[config.mk]
export PLATFORM = ihp-sg13g2
export DESIGN_NAME = mem_port_arbiter
export DESIGN_NICKNAME = d
export VERILOG_FILES = /design/src/rtl/mem_port_arbiter.sv
export SDC_FILE = /design/constraint.sdc
export NUM_CORES = 1
export LEC_CHECK = 0
export ABC_AREA = 0
export BUFFER_PORTS_ARGS = -buffer_cell sg13g2_buf_1
export CAP_MARGIN = 20
export CORE_MARGIN = 24
export CORE_UTILIZATION = 38
export CTS_CLUSTER_SIZE = 6
export DETAILED_ROUTE_END_ITERATION = 6
export PLACE_DENSITY = 0.76
export RECOVER_POWER = 100
export SKIP_CTS_REPAIR_TIMING = 1
export SYNTH_ARGS = -nofsm -noshare
export SYNTH_HDL_FRONTEND = slang
export SYNTH_SLANG_ARGS = --single-unit
export TNS_END_PERCENT = 50
[constraint.sdc]
create_clock -name clk -period 1.4 [get_ports clk]
set_input_delay 0.21 -clock clk [delete_from_list [all_inputs] [get_ports clk]]
set_output_delay 0.21 -clock clk [all_outputs]
set_load 0.05 [all_outputs]
[src/rtl/mem_port_arbiter.sv]
// mem_port_arbiter
//   Shares one external memory port between the instruction-fetch requester
//   and the data requester. One transaction is in flight at a time. The port
//   is driven from registered state. The owner gets its read data and a
//   one-cycle done pulse. An access that never sees memory_response is
//   aborted after TIMEOUT cycles.
//
// Ports
//   clk, reset              rising-edge clock, synchronous active-high reset
//   if_req/if_addr          fetch request (level) and address
//   if_rdata/if_done        fetched word, one-cycle completion pulse
//   d_req/d_we/d_addr/...   data request, write flag, address, write data
//   d_rdata/d_done          data read word, one-cycle completion pulse
//   err                     qualifies a done pulse: 1 = access timed out
//   busy                    high while an access is in ACCESS or DONE
//   memory_*                external memory port
//
// Parameters
//   DATA_PRIO  1 = data requester wins simultaneous requests, 0 = fetch wins
//   TIMEOUT    ACCESS cycles without response before abort (0 = never)
module mem_port_arbiter #(
  parameter int unsigned DATA_PRIO = 1,
  parameter int unsigned TIMEOUT   = 255
) (
  input  logic        clk,
  input  logic        reset,
  input  logic        if_req,
  input  logic [31:0] if_addr,
  output logic [31:0] if_rdata,
  output logic        if_done,
  input  logic        d_req,
  input  logic        d_we,
  input  logic [31:0] d_addr,
  input  logic [31:0] d_wdata,
  output logic [31:0] d_rdata,
  output logic        d_done,
  output logic        err,
  output logic        busy,
  output logic [31:0] memory_addr,
  output logic        memory_rden,
  output logic        memory_wren,
  output logic [31:0] memory_write_val,
  input  logic [31:0] memory_read_val,
  input  logic        memory_response
);

  typedef enum logic [1:0] {
    IDLE   = 2'd0,
    ACCESS = 2'd1,
    DONE   = 2'd2
  } state_t;

  localparam logic [7:0] TIMEOUT_CNT = TIMEOUT[7:0];

  state_t     state;
  logic       owner_d;     // 1 = data requester owns the access
  logic       if_armed;
  logic       d_armed;
  logic [7:0] cnt;

  logic       if_elig;
  logic       d_elig;
  logic       pick_d;
  logic       grant_we;
  logic [7:0] cnt_inc;
  logic       timed_out;
  logic       to_done;

  always_comb begin
    if_elig   = if_req & if_armed;
    d_elig    = d_req & d_armed;
    pick_d    = d_elig & (~if_elig | (DATA_PRIO != 0));
    grant_we  = pick_d & d_we;
    cnt_inc   = cnt + 8'd1;
    timed_out = (TIMEOUT != 0) && (cnt_inc == TIMEOUT_CNT);
    to_done   = memory_response | timed_out;
  end

  always_ff @(posedge clk) begin
    if (reset) begin
      state            <= IDLE;
      owner_d          <= 1'b0;
      if_armed         <= 1'b1;
      d_armed          <= 1'b1;
      cnt              <= '0;
      if_rdata         <= '0;
      d_rdata          <= '0;
      if_done          <= 1'b0;
      d_done           <= 1'b0;
      err              <= 1'b0;
      busy             <= 1'b0;
      memory_addr      <= '0;
      memory_rden      <= 1'b0;
      memory_wren      <= 1'b0;
      memory_write_val <= '0;
    end else begin
      // A low request re-arms; the done pulse disarms a still-held request
      // so it cannot be granted a second time.
      if (!if_req)      if_armed <= 1'b1;
      else if (if_done) if_armed <= 1'b0;
      if (!d_req)       d_armed  <= 1'b1;
      else if (d_done)  d_armed  <= 1'b0;

      if_done <= 1'b0;
      d_done  <= 1'b0;
      err     <= 1'b0;

      case (state)
        IDLE: begin
          if (if_elig || d_elig) begin
            owner_d          <= pick_d;
            memory_addr      <= pick_d ? d_addr : if_addr;
            memory_rden      <= ~grant_we;
            memory_wren      <= grant_we;
            memory_write_val <= grant_we ? d_wdata : '0;
            cnt              <= '0;
            busy             <= 1'b1;
            state            <= ACCESS;
          end
        end

        ACCESS: begin
          if (to_done) begin
            // Response wins over a coincident timeout; memory_wren still
            // holds the latched write flag here.
            if (memory_response) begin
              if (!memory_wren) begin
                if (owner_d) d_rdata  <= memory_read_val;
                else         if_rdata <= memory_read_val;
              end
            end else begin
              if (owner_d) d_rdata  <= '0;
              else         if_rdata <= '0;
            end
            if (owner_d) d_done  <= 1'b1;
            else         if_done <= 1'b1;
            err              <= ~memory_response;
            memory_addr      <= '0;
            memory_rden      <= 1'b0;
            memory_wren      <= 1'b0;
            memory_write_val <= '0;
            state            <= DONE;
          end else begin
            cnt <= cnt_inc;
          end
        end

        DONE: begin
          cnt   <= '0;
          busy  <= 1'b0;
          state <= IDLE;
        end

        default: state <= IDLE;
      endcase
    end
  end

endmodule

# Word level (Yosys, flattened, before mapping)
# Index checks and enable logic that the tools add are counted.
dict set report totals {
  elab_cells 79
  in_bits 134
  ff_bits 147
  output_inout_bits 134
}
dict set report classes {
  addsub 1
  mux 30
  bitwise_logic 11
  reduce_logical 15
  eq_ne 7
}
# op count
set ops {}
lappend ops {{$mux 32} 13}
lappend ops {{$pmux 32 s2} 2}
lappend ops {{$pmux 8 s3} 1}
lappend ops {{$mux 8} 2}
lappend ops {{$add 8x1->8 const B} 1}
lappend ops {{$eq 8x8->1 const B} 1}
lappend ops {{$ne 2x2->1 const B} 4}
lappend ops {{$reduce_and 4->1} 2}
lappend ops {{$not 1->1} 7}
lappend ops {{$mux 1} 6}
lappend ops {{$pmux 1 s2} 3}
lappend ops {{$reduce_and 2->1} 3}
lappend ops {{$reduce_and 3->1} 2}
lappend ops {{$mux 2} 2}
lappend ops {{$pmux 2 s2} 1}
lappend ops {{$reduce_bool 2->1} 2}
lappend ops {{$reduce_or 2->1} 2}
lappend ops {{$and 1x1->1} 3}
lappend ops {{$reduce_bool 3->1} 1}
lappend ops {{$reduce_or 3->1} 1}
lappend ops {{$eq 2x1->1 const B} 1}
lappend ops {{$eq 2x2->1 const B} 1}
lappend ops {{$logic_not 2->1} 1}
lappend ops {{$logic_or 1x1->1} 1}
lappend ops {{$or 1x1->1} 1}

# Depth between registers and ports, before layout
# Gate-level depths: netlist of the first run.
dict set report logic_depth {
  word_depth 5
  depth_mapped 9
  ltp_nobuf 5
}

# Worst setup path after synthesis of the first run
# Ideal clock, no wire load.
dict set report synth_path {
  kind {flip-flop to flip-flop}
  start {register cnt[4]}
  end {register d_rdata[2]}
  synth_period_minus_slack_ns 1.231
  stages_incl_launch_ff 10
  setup_slack_ns 0.169
  arrival_time_ns 1.105
  required_ns 1.274
  n_path_buf 4
  setup_time_ns 0.126
  path_cell_list {dfrbpq_1 buf_8 and4_2 nand4_1 buf_4 o21ai_1 buf_8 buf_8 nand3_1 a21oi_1}
}
dict set report synth_between {
  elab_chain_len 4
}
# item line
set synth_rtl {}
lappend synth_rtl {{start, declared} 59} ;# logic [7:0] cnt;
lappend synth_rtl {{start signal, assigned} 144} ;# cnt <= cnt_inc;
lappend synth_rtl {{$add 8x1->8} 74} ;# cnt_inc = cnt + 8'd1;
lappend synth_rtl {{$eq 8x8->1} 75} ;# timed_out = (TIMEOUT != 0) && (cnt_inc == TIMEOUT_CNT);
lappend synth_rtl {{$or 1x1->1} 76} ;# to_done = memory_response | timed_out;
lappend synth_rtl {{$reduce_and 4->1 (no line)} n/a}
lappend synth_rtl {{end signal, assigned} 128} ;# if (owner_d) d_rdata <= memory_read_val;
lappend synth_rtl {{end, declared} 35} ;# output logic [31:0] d_rdata,
# Every way passes these cells.
# A chain may end at the register's enable or synchronous reset.

# Final worst setup path of the first run
dict set report layout_path {
  start {input port if_req}
  end {register memory_write_val[15]}
}
dict set report layout_between {
  elab_chain_len 4
}
# item line
set layout_rtl {}
lappend layout_rtl {{start, declared} 27} ;# input logic if_req,
lappend layout_rtl {{$and 1x1->1} 70} ;# if_elig = if_req & if_armed;
lappend layout_rtl {{$logic_or 1x1->1} 110} ;# if (if_elig || d_elig) begin
lappend layout_rtl {{$ne 2x2->1 (no line)} n/a}
lappend layout_rtl {{$reduce_and 3->1 (no line)} n/a}
lappend layout_rtl {{end signal, assigned} 115} ;# memory_write_val <= grant_we ? d_wdata : '0;
lappend layout_rtl {{end, declared} 42} ;# output logic [31:0] memory_write_val,
# Every way passes these cells.

==> results of run 1 <==
-- logic make-up after synthesis --
logic type / after synthesis / share of synthesized area, %
AND/OR/NAND/NOR: 296 / 19.9
multiplexers: 16 / 2.33
flip-flops: 147 / 57.7
other: 1 / 0.0581
AO/OA/AOI/OAI: 160 / 12.3
buffers and inverters: 97 / 7.75
-- registers in the layout (all words and copies together), names as in the netlist --
name	cells
d_armed	1
if_done	1
err	1
memory_write_val	32
if_armed	1
state	2
if_rdata	32
cnt	8
d_rdata	32
owner_d	1
d_done	1
memory_wren	1
memory_rden	1
busy	1
memory_addr	32
-- through the flow --
step,total power [mW],cells,area (um2),setup WS (ps)
2_1_floorplan,6.65,863,13500,169
4_1_cts,11.9,1225,17100,31.6
3_3_place_gp,6.94,1163,15500,23.2
5_1_grt,12.3,1254,17500,-19.2
3_5_place_dp,6.96,1163,15500,-38.5
6_report,11.9,1254,17500,67.5
-- cell usage in the layout, fill, tap and decap left out, types with 20 or more instances in the layout --
cell type | Yosys | final
a21oi_1 | 96 | 96
buf_8 | 15 | 38
buf_1 | 22 | 341
a21o_1 | 21 | 20
dlygate4sd3_1 | 0 | 26
nand2b_1 | 44 | 43
o21ai_1 | 40 | 40
tiehi | 1 | 147
nand3_1 | 67 | 67
nor3_1 | 20 | 20
dfrbpq_1 | 147 | 147
inv_1 | 37 | 50
nor2_1 | 40 | 40
nand2_1 | 102 | 102
-- where the power goes --
group | total (mW) | switching, mW | internal, mW
Combinational | 1.02 | 0.697 | 0.327
Clock | 4.90 | 1.49 | 3.41
Sequential | 5.96 | 0.0593 | 5.90
Total | 11.9 | 2.25 | 9.64
-- worst max path at each step --
stage                           endpoint  slack, ps  depth (start not counted)
detailed placement          if_rdata[22]        -40                          7
finish              memory_write_val[15]         70                          8
global placement             if_rdata[5]         20                          8
floorplan                     d_rdata[2]        170                          9
CTS                         if_rdata[22]         30                          6
global route        memory_write_val[15]        -20                          7
-- worst register-to-register path, delay by kind of cell (launching register included) --
family | cells | stage delay [ps]
buf+inv | 2 | 300
compound gates | 2 | 210
simple gates | 3 | 500
flops | 1 | 200
-- routing by layer --
layer	share of wire [%]	global-route usage, %
Metal2	49	17.7
Metal3	49	14.0
Metal4	2.0	0
Metal5	0	0
-- final cells by class --
class | instances | area share, %
sequential | 147 | 41.0
multi-input combinational | 472 | 24.6
timing repair buffer | 389 | 18.2
inverter | 37 | 1.15
clock inverter | 13 | 0.403
clock buffer | 49 | 8.57
tie | 147 | 6.08
==> flow_metrics.py, run 1 <==
metrics = {
    "outcome": {
        "run_status": "complete, but fails checks",
        "failing_checks": "fanout limit",
    },
    "setup_path": {
        "criticalPathCategory": "in2reg",
        "worst_ep_required_time_ps": 1630,
        "cp_data_arrival_time_ps": 1560,
        "path_cells": "dlygate4sd3_1 -> buf_1 -> a22oi_1 -> nor2b_1 -> nor2_1 -> nand2_2 -> buf_1 -> o21ai_1",
        "critical_path.reg2reg.startpoint": "cnt[7]",
        "critical_path_buf_inv_count": 3,
        "start_kind": "primary input",
        "r2r.worst_path.cells": 7,
        "reg2reg_setup_slack_ps": 80,
        "critPathMaxStageDelay_ps": 370,
        "cp_common_cell": "buf_1",
        "crit_path_max_fo": 8,
        "crit_path_end_kind": "register",
        "crit_path_top_delay_cell": "dlygate4sd3_1",
        "crit_family": "buffers and inverters",
        "worst_r2r_endpoint": "memory_write_val[15]",
        "critPathLaunch": "if_req",
    },
    "detailed_routing": {
        "wl_metal3_mm": 16.3,
        "detail_route.vias_per_cell": 5.15,
        "drt-initial-drc-count": 279,
        "route.antenna.remaining_nets": 0,
        "postRouteWirelength_mm": 33.0,
        "metal4WireLength_um": 652,
        "drt_pass1_iterations": 4,
        "via_count": 6458,
        "detail_route.wl_per_cell_um": 26.3,
        "wl_metal2_mm": 16.0,
        "remaining_drc_errors": 0,
    },
    "clock_tree": {
        "cts_root_buffer": "buf_8",
        "cts.htree.levels": 5,
        "clkTransAtPathRegs_ps": 30,
        "cts.sink_count": 147,
        "buffers_from_clock_root_to_sink_at_most": 3,
        "tritoncts": "done",
        "cts-buffers-inserted": 49,
        "worstSkewPairLatency_ps": 370,
    },
    "timing": {
        "timing_hold_violations_final": 0,
        "max_frequency_ghz": 0.750,
        "worst_slew_margin_rel_pct": 85.9,
        "timing_worst_slew_pin_value_ps": 352,
        "timing_max_transition_violations_final": 0,
        "drv_fanout": 1,
        "post-route-min-period_ps": 1330,
        "setup-tns-final_ps": 0,
        "grt_setup_unrepaired": "yes",
        "final_min_period_over_clock_period_pct": 95.2,
        "worst_hold_slack_ps": 13.6,
        "setup_viol": 0,
        "clock-skew-final_ps": 5.87,
    },
    "finish": {
        "multi_input_comb_area_um2": 4310,
        "num-fill-cells": 1774,
        "antenna_cells": 0,
        "layout-drive-gt1-share_pct": 6.06,
        "final_nets": 1377,
        "utilization_pct": 54.6,
        "syn_to_final_growth_pct": 40.6,
        "final-seq-area_um2": 7200,
    },
    "pwr": {
        "power_per_cell_area_nw_per_um2": 677,
        "p_leak_nw": 1010,
        "power.ir.vdd_worst_mv": 10.7,
    },
    "synthesis": {
        "syn_area_per_cell_um2": 17.4,
        "synth.distinct_cells": 30,
        "most_frequently_used_cell_type_in_the_post_synthesis_netlist": "dfrbpq_1",
        "post-synth-top-area-cell": "dfrbpq_1",
        "synth_seq_cells": 147,
        "netlist_area_um2": 12500,
        "synth.cells.most_frequent": "147 x dfrbpq_1, 102 x nand2_1, 96 x a21oi_1",
        "synth_area_leaders": "dfrbpq_1 58%, a21oi_1 7.0%, nand2_1 5.9%",
        "post_synth_inst_count": 717,
        "ys.flop_type": "dfrbpq_1",
        "synth_top_area_share_pct": 57.7,
        "synth_sequential_area_ratio_pct": 57.7,
        "synth-warning-count": 1,
    },
    "min_path": {
        "hold-path-cell-count": 3,
        "hold_path_startpoint": "d_wdata[22]",
        "min-delay-path-class": "in2reg",
        "min_delay_worst_endpoint": "memory_write_val[22]",
    },
    "run": {
        "max_cap_violations": 0,
    },
    "floorplan": {
        "die_width_um": 229,
        "total_die_area_um2": 52500,
        "top_level_ports": 268,
        "die_h_um": 229,
        "tap-cell-count": 0,
        "core_area_um2": 32100,
        "rows": 47,
        "initial_core_util_pct": 38.8,
    },
    "grt": {
        "grt_start_max_net_pins": 17,
        "grt_use_total_pct": 7.82,
        "wire_length_of_the_first_global_routing_pass_mm": 46.4,
        "grt_pass1_vias": 6570,
        "antenna_found_initial": 0,
        "grt_overflow": 0,
    },
    "placed_design": {
        "finalWeightedCongestion": 0.589,
        "hpwl_mm": 25.5,
        "place.port_buffers": 267,
    },
}
Note: power is estimated with default switching activity, not from simulation.
==> run 2, diff against run 1 <==
- CTS_BUF_LIST: not set -> sg13g2_buf_2
- HOLD_SLACK_MARGIN: not set -> 0.12
==> run 2 against run 1 <==
  * The flow finishes with violations (fanout limit, setup timing)
  * Critical path type is now reg2reg
  * Design area up 4.7%
  * Combinational power up 23%
  * Largest power group unchanged
  * Power down 25%
==> flow_metrics.py, run 2 (synthesis gave the netlist of run 1 again) <==
metrics = {
    "outcome": {
        "run_status": "complete, but fails checks",
        "failing_checks": "fanout limit, setup timing",
    },
    "detailed_routing": {
        "remaining_drc_errors": 0,
        "route.antenna.remaining_nets": 0,
        "metal4WireLength_mm": 2.01,
        "dr.max_layer_used": "Metal5",
        "postRouteWirelength_mm": 37.8,
        "drt_pass1_iterations": 5,
        "wl_metal2_mm": 18.3,
        "drt-initial-drc-count": 578,
        "wl_metal3_mm": 17.6,
        "detail_route.vias_per_cell": 5.29,
        "via_count": 7259,
        "detail_route.wl_per_cell_um": 27.6,
    },
    "setup_path": {
        "start_kind": "register",
        "criticalPathCategory": "reg2reg",
        "critPathLaunch": "cnt[7]",
        "worst_r2r_endpoint": "memory_rden",
        "worst_ep_required_time_ps": 1720,
        "path_cells": "and4_2 -> and4_1 -> o21ai_1 -> buf_1 -> buf_1 -> buf_1 -> buf_1 -> buf_1 -> buf_2 -> a21oi_2 -> nor2_2",
        "reg2reg_setup_slack_ps": -10,
        "critical_path.reg2reg.startpoint": "cnt[7]",
        "crit_path_end_kind": "register",
        "cp-endpoint": "memory_rden",
        "crit_path_max_fo": 4,
        "r2r.worst_path.cells": 11,
        "cp_common_cell": "buf_1",
        "cp_data_arrival_time_ps": 1730,
        "crit_family": "buffers and inverters",
        "critPathMaxStageDelay_ps": 210,
        "critical_path_buf_inv_count": 6,
        "cp_num_cells": 11,
        "crit_path_top_delay_cell": "dfrbpq_2",
    },
    "clock_tree": {
        "cts.sink_count": 147,
        "cts-buffers-inserted": 49,
        "cts_root_buffer": "buf_2",
        "cts.htree.levels": 5,
        "worstSkewPairLatency_ps": 440,
        "clkTransAtPathRegs_ps": 60,
        "tritoncts": "done",
        "buffers_from_clock_root_to_sink_at_most": 3,
    },
    "grt": {
        "grt_pass1_vias": 6558,
        "grt_use_total_pct": 7.73,
        "antenna_found_initial": 0,
        "wire_length_of_the_first_global_routing_pass_mm": 45.9,
        "grt_overflow": 0,
        "grt_start_max_net_pins": 17,
    },
    "floorplan": {
        "total_die_area_um2": 52500,
        "die_h_um": 229,
        "die_width_um": 229,
        "core_area_um2": 32100,
        "initial_core_util_pct": 38.8,
        "top_level_ports": 268,
        "tap-cell-count": 0,
        "rows": 47,
    },
    "placed_design": {
        "hpwl_mm": 25.5,
        "preCtsSetupSlack_ps": -38.5,
        "place_area_um2": 15500,
        "place.port_buffers": 267,
        "finalWeightedCongestion": 0.589,
    },
    "timing": {
        "timing_max_transition_violations_final": 0,
        "worst_hold_slack_ps": 183,
        "final_min_period_over_clock_period_pct": 101,
        "max_frequency_ghz": 0.708,
        "post-route-min-period_ps": 1410,
        "clock-skew-final_ps": 18.0,
        "timing_worst_slew_pin_value_ps": 342,
        "grt_setup_unrepaired": "yes",
        "layout_setup_ws_ps": -13.3,
        "drv_fanout": 1,
        "worst_slew_margin_rel_pct": 86.3,
        "timing_hold_violations_final": 0,
        "setup_viol": 1,
    },
    "finish": {
        "layout-drive-gt1-share_pct": 6.26,
        "multi_input_comb_area_um2": 4320,
        "final-seq-area_um2": 7200,
        "syn_to_final_growth_pct": 47.1,
        "utilization_pct": 57.1,
        "most_common_cell_after_layout_fill_and_taps_aside": "buf_1",
        "design_area_um2": 18400,
        "final_nets": 1496,
        "final_cell_mix": "347 x buf_1, 147 x tiehi, 146 x dfrbpq_1",
        "antenna_cells": 0,
        "num-fill-cells": 1647,
    },
    "min_path": {
        "min-delay-path-class": "in2reg",
        "hold-path-cell-count": 4,
    },
    "pwr": {
        "p_leak_nw": 986,
        "power_per_cell_area_nw_per_um2": 487,
        "power.ir.vdd_worst_mv": 7.27,
        "p_total_mw": 8.95,
    },
    "run": {
        "max_cap_violations": 0,
    },
}
run 2: layout make-up:
type	count	area share [%]
Timing Repair Buffer	508	27.5
Clock inverter	13	0.385
Clock buffer	49	2.42
Sequential cell	147	39.2
Multi-Input combinational cell	472	23.5
Tie cell	147	5.81
Inverter	37	1.10
run 2: power breakdown:
group          switching (mW)  internal, mW
Sequential             0.0640          5.85
Clock                    1.06         0.718
Combinational           0.754         0.499
run 2: how the worst min path moves through the flow:
stage                                     from              endpoint  slack [ps]
after global placement            if_rdata[14]          if_rdata[14]         280
after global routing           memory_response          if_rdata[10]         170
after CTS                           d_wdata[5]   memory_write_val[5]        -100
after floorplan                         cnt[3]                cnt[3]         280
final                          memory_response          if_rdata[10]         180
after detailed placement  memory_write_val[13]  memory_write_val[13]         290
run 2: metal layers:
| layer | up-vias | GRT usage [%] |
|---|---|---|
| Metal1 | 3655 | - |
| Metal2 | 3320 | 17.3 |
| Metal3 | 282 | 14.0 |
| Metal4 | 2 | 0 |
| Metal5 | - | 0 |
run 2: stage by stage:
step,TNS (ps),instances
final,-13.3,1373
after global routing,-523,1373
after CTS,0,1225
after detailed placement,-189,1163
after global placement,0,1163
after floorplan,0,863
run 2: worst register-to-register path: stages (launching register included):
cell	delay [ps]
dfrbpq_2	210
and4_2	200
and4_1	200
o21ai_1	160
buf_1	110
buf_1	60
buf_1	70
buf_1	70
buf_1	70
buf_2	80
a21oi_2	60
nor2_2	30
==> run 3, diff against run 2 <==
- CTS_BUF_LIST: sg13g2_buf_2 -> sg13g2_buf_8
- CTS_CLUSTER_SIZE: 6 -> not set
==> run 3 against run 2 <==
  * Power increased by 23%
  * Clock skew down 13 ps
  * The run ends with fanout limit unresolved
  * Critical path depth did not move
  * Hold slack got worse by 68 ps
  * Clock power up 120%
  * First-iteration DRC count shrank 44%
  * Maximum frequency increased by 4.7%
  * Core utilization decreased by 1.8 points
  * Final cell count fell by 5.8%
==> flow_metrics.py, run 3 (synthesis gave the netlist of run 1 again) <==
metrics = {
    "outcome": {
        "run_status": "complete, but fails checks",
        "failing_checks": "fanout limit",
    },
    "grt": {
        "grt_start_max_net_pins": 17,
        "grt_pass1_vias": 6562,
        "grt_overflow": 0,
        "wire_length_of_the_first_global_routing_pass_mm": 46.2,
        "grt_use_total_pct": 7.79,
        "antenna_found_initial": 0,
    },
    "timing": {
        "final_min_period_over_clock_period_pct": 96.4,
        "worst_slew_margin_rel_pct": 86.6,
        "timing_worst_slew_pin_value_ps": 335,
        "setup-tns-final_ps": 0,
        "worst_hold_slack_ps": 115,
        "timing_max_transition_violations_final": 0,
        "grt_setup_unrepaired": "yes",
        "drv_fanout": 1,
        "setup_viol": 0,
        "max_frequency_ghz": 0.741,
        "timing_hold_violations_final": 0,
        "post-route-min-period_ps": 1350,
        "clock-skew-final_ps": 5.45,
    },
    "setup_path": {
        "critPathMaxStageDelay_ps": 200,
        "critical_path.reg2reg.startpoint": "cnt[5]",
        "r2r.worst_path.cells": 11,
        "crit_family": "simple AND/OR/NAND/NOR gates",
        "cp_common_cell": "buf_1",
        "crit_path_end_kind": "register",
        "start_kind": "register",
        "crit_path_max_fo": 3,
        "path_cells": "and4_2 -> and4_1 -> o21ai_1 -> buf_2 -> buf_1 -> buf_1 -> buf_1 -> buf_1 -> buf_1 -> a21oi_2 -> nor2_1",
        "crit_path_top_delay_cell": "and4_2",
        "critical_path_buf_inv_count": 6,
        "cp_data_arrival_time_ps": 1530,
        "worst_r2r_endpoint": "memory_rden",
        "critPathLaunch": "cnt[5]",
        "reg2reg_setup_slack_ps": 50,
        "criticalPathCategory": "reg2reg",
        "worst_ep_required_time_ps": 1580,
    },
    "detailed_routing": {
        "drt_pass1_iterations": 5,
        "detail_route.vias_per_cell": 5.16,
        "route.antenna.remaining_nets": 0,
        "remaining_drc_errors": 0,
        "via_count": 6676,
        "postRouteWirelength_mm": 34.9,
        "detail_route.wl_per_cell_um": 27.0,
        "drt-initial-drc-count": 324,
    },
    "finish": {
        "design_area_um2": 17800,
        "syn_to_final_growth_pct": 42.6,
        "multi_input_comb_area_um2": 4310,
        "layout-drive-gt1-share_pct": 5.96,
        "most_common_cell_after_layout_fill_and_taps_aside": "buf_1",
        "final_cell_mix": "345 x buf_1, 147 x tiehi, 146 x dfrbpq_1",
        "final_nets": 1416,
        "finish.cell_count_without_fillers": 1293,
        "antenna_cells": 0,
        "final-seq-area_um2": 7200,
        "num-fill-cells": 1729,
    },
    "pwr": {
        "power.ir.vdd_worst_mv": 11.4,
        "p_leak_nw": 1010,
        "p_total_mw": 11.0,
        "power_per_cell_area_nw_per_um2": 618,
    },
    "floorplan": {
        "die_h_um": 229,
        "die_width_um": 229,
        "top_level_ports": 268,
        "rows": 47,
        "tap-cell-count": 0,
        "initial_core_util_pct": 38.8,
        "total_die_area_um2": 52500,
        "core_area_um2": 32100,
    },
    "placed_design": {
        "numPlacedInstances": 1163,
        "place_area_um2": 15500,
        "hpwl_mm": 25.5,
        "place.port_buffers": 267,
        "finalWeightedCongestion": 0.589,
    },
    "clock_tree": {
        "cts-buffers-inserted": 49,
        "tritoncts": "done",
        "clkTransAtPathRegs_ps": 30,
        "cts.sink_count": 147,
        "cts.htree.levels": 5,
        "worstSkewPairLatency_ps": 300,
        "buffers_from_clock_root_to_sink_at_most": 3,
        "cts_root_buffer": "buf_8",
    },
    "min_path": {
        "hold-path-cell-count": 3,
        "min-delay-path-class": "in2reg",
        "min_delay_worst_endpoint": "if_rdata[7]",
        "hold_path_startpoint": "memory_read_val[7]",
    },
    "run": {
        "max_cap_violations": 0,
    },
}
==> run 3: cell types whose count changed in the layout (fill, tap and decap cells not counted), sizes merged <==
cell,delta
dlygate4sd3,-72
buf,-8
==> run 3: stage by stage <==
step | util (%) | setup slack [ps]
2_1_floorplan | - | 169
3_3_place_gp | 48.3 | 23.2
3_5_place_dp | 48.3 | -38.5
4_1_cts | 52.1 | 32.9
5_1_grt | 55.4 | -72.3
6_report | 55.4 | 50.1
==> run 3: area by class of cell <==
| type | instances | share of cell area (%) |
|---|---|---|
| inverters | 37 | 1.13 |
| repair buffers | 428 | 21.3 |
| flip-flops and latches | 147 | 40.5 |
| clock inverters | 13 | 0.398 |
| clock buffers | 49 | 6.49 |
| tie cells | 147 | 5.99 |
| multi-input cells | 472 | 24.2 |
==> run 3: report_power, final <==
part	switching [mW]	internal (mW)
registers	0.0603	5.90
clock network	1.35	2.59
logic	0.713	0.381
total	2.13	8.87
==> run 3: worst max path at each step <==
stage	end	slack [ps]	cells past startpoint
2_1_floorplan	d_rdata[2]	170	9
3_3_place_gp	if_rdata[5]	20	8
3_5_place_dp	if_rdata[22]	-40	7
4_1_cts	if_rdata[27]	30	7
5_1_grt	memory_rden	-70	11
6_report	memory_rden	50	11
==> run 3: tightest hold or removal path, cell delays in order <==
cell and delay, ps:
buf_1 70, nand3_1 50, a21oi_1 60
==> run 3: routing by layer <==
metal	routed length [um]	up-vias	GRT usage, %
Metal2	17600	3000	17.6
Metal3	16500	165	13.9
Metal4	772	2	0
Metal1	-	3509	-
Metal5	0	-	0
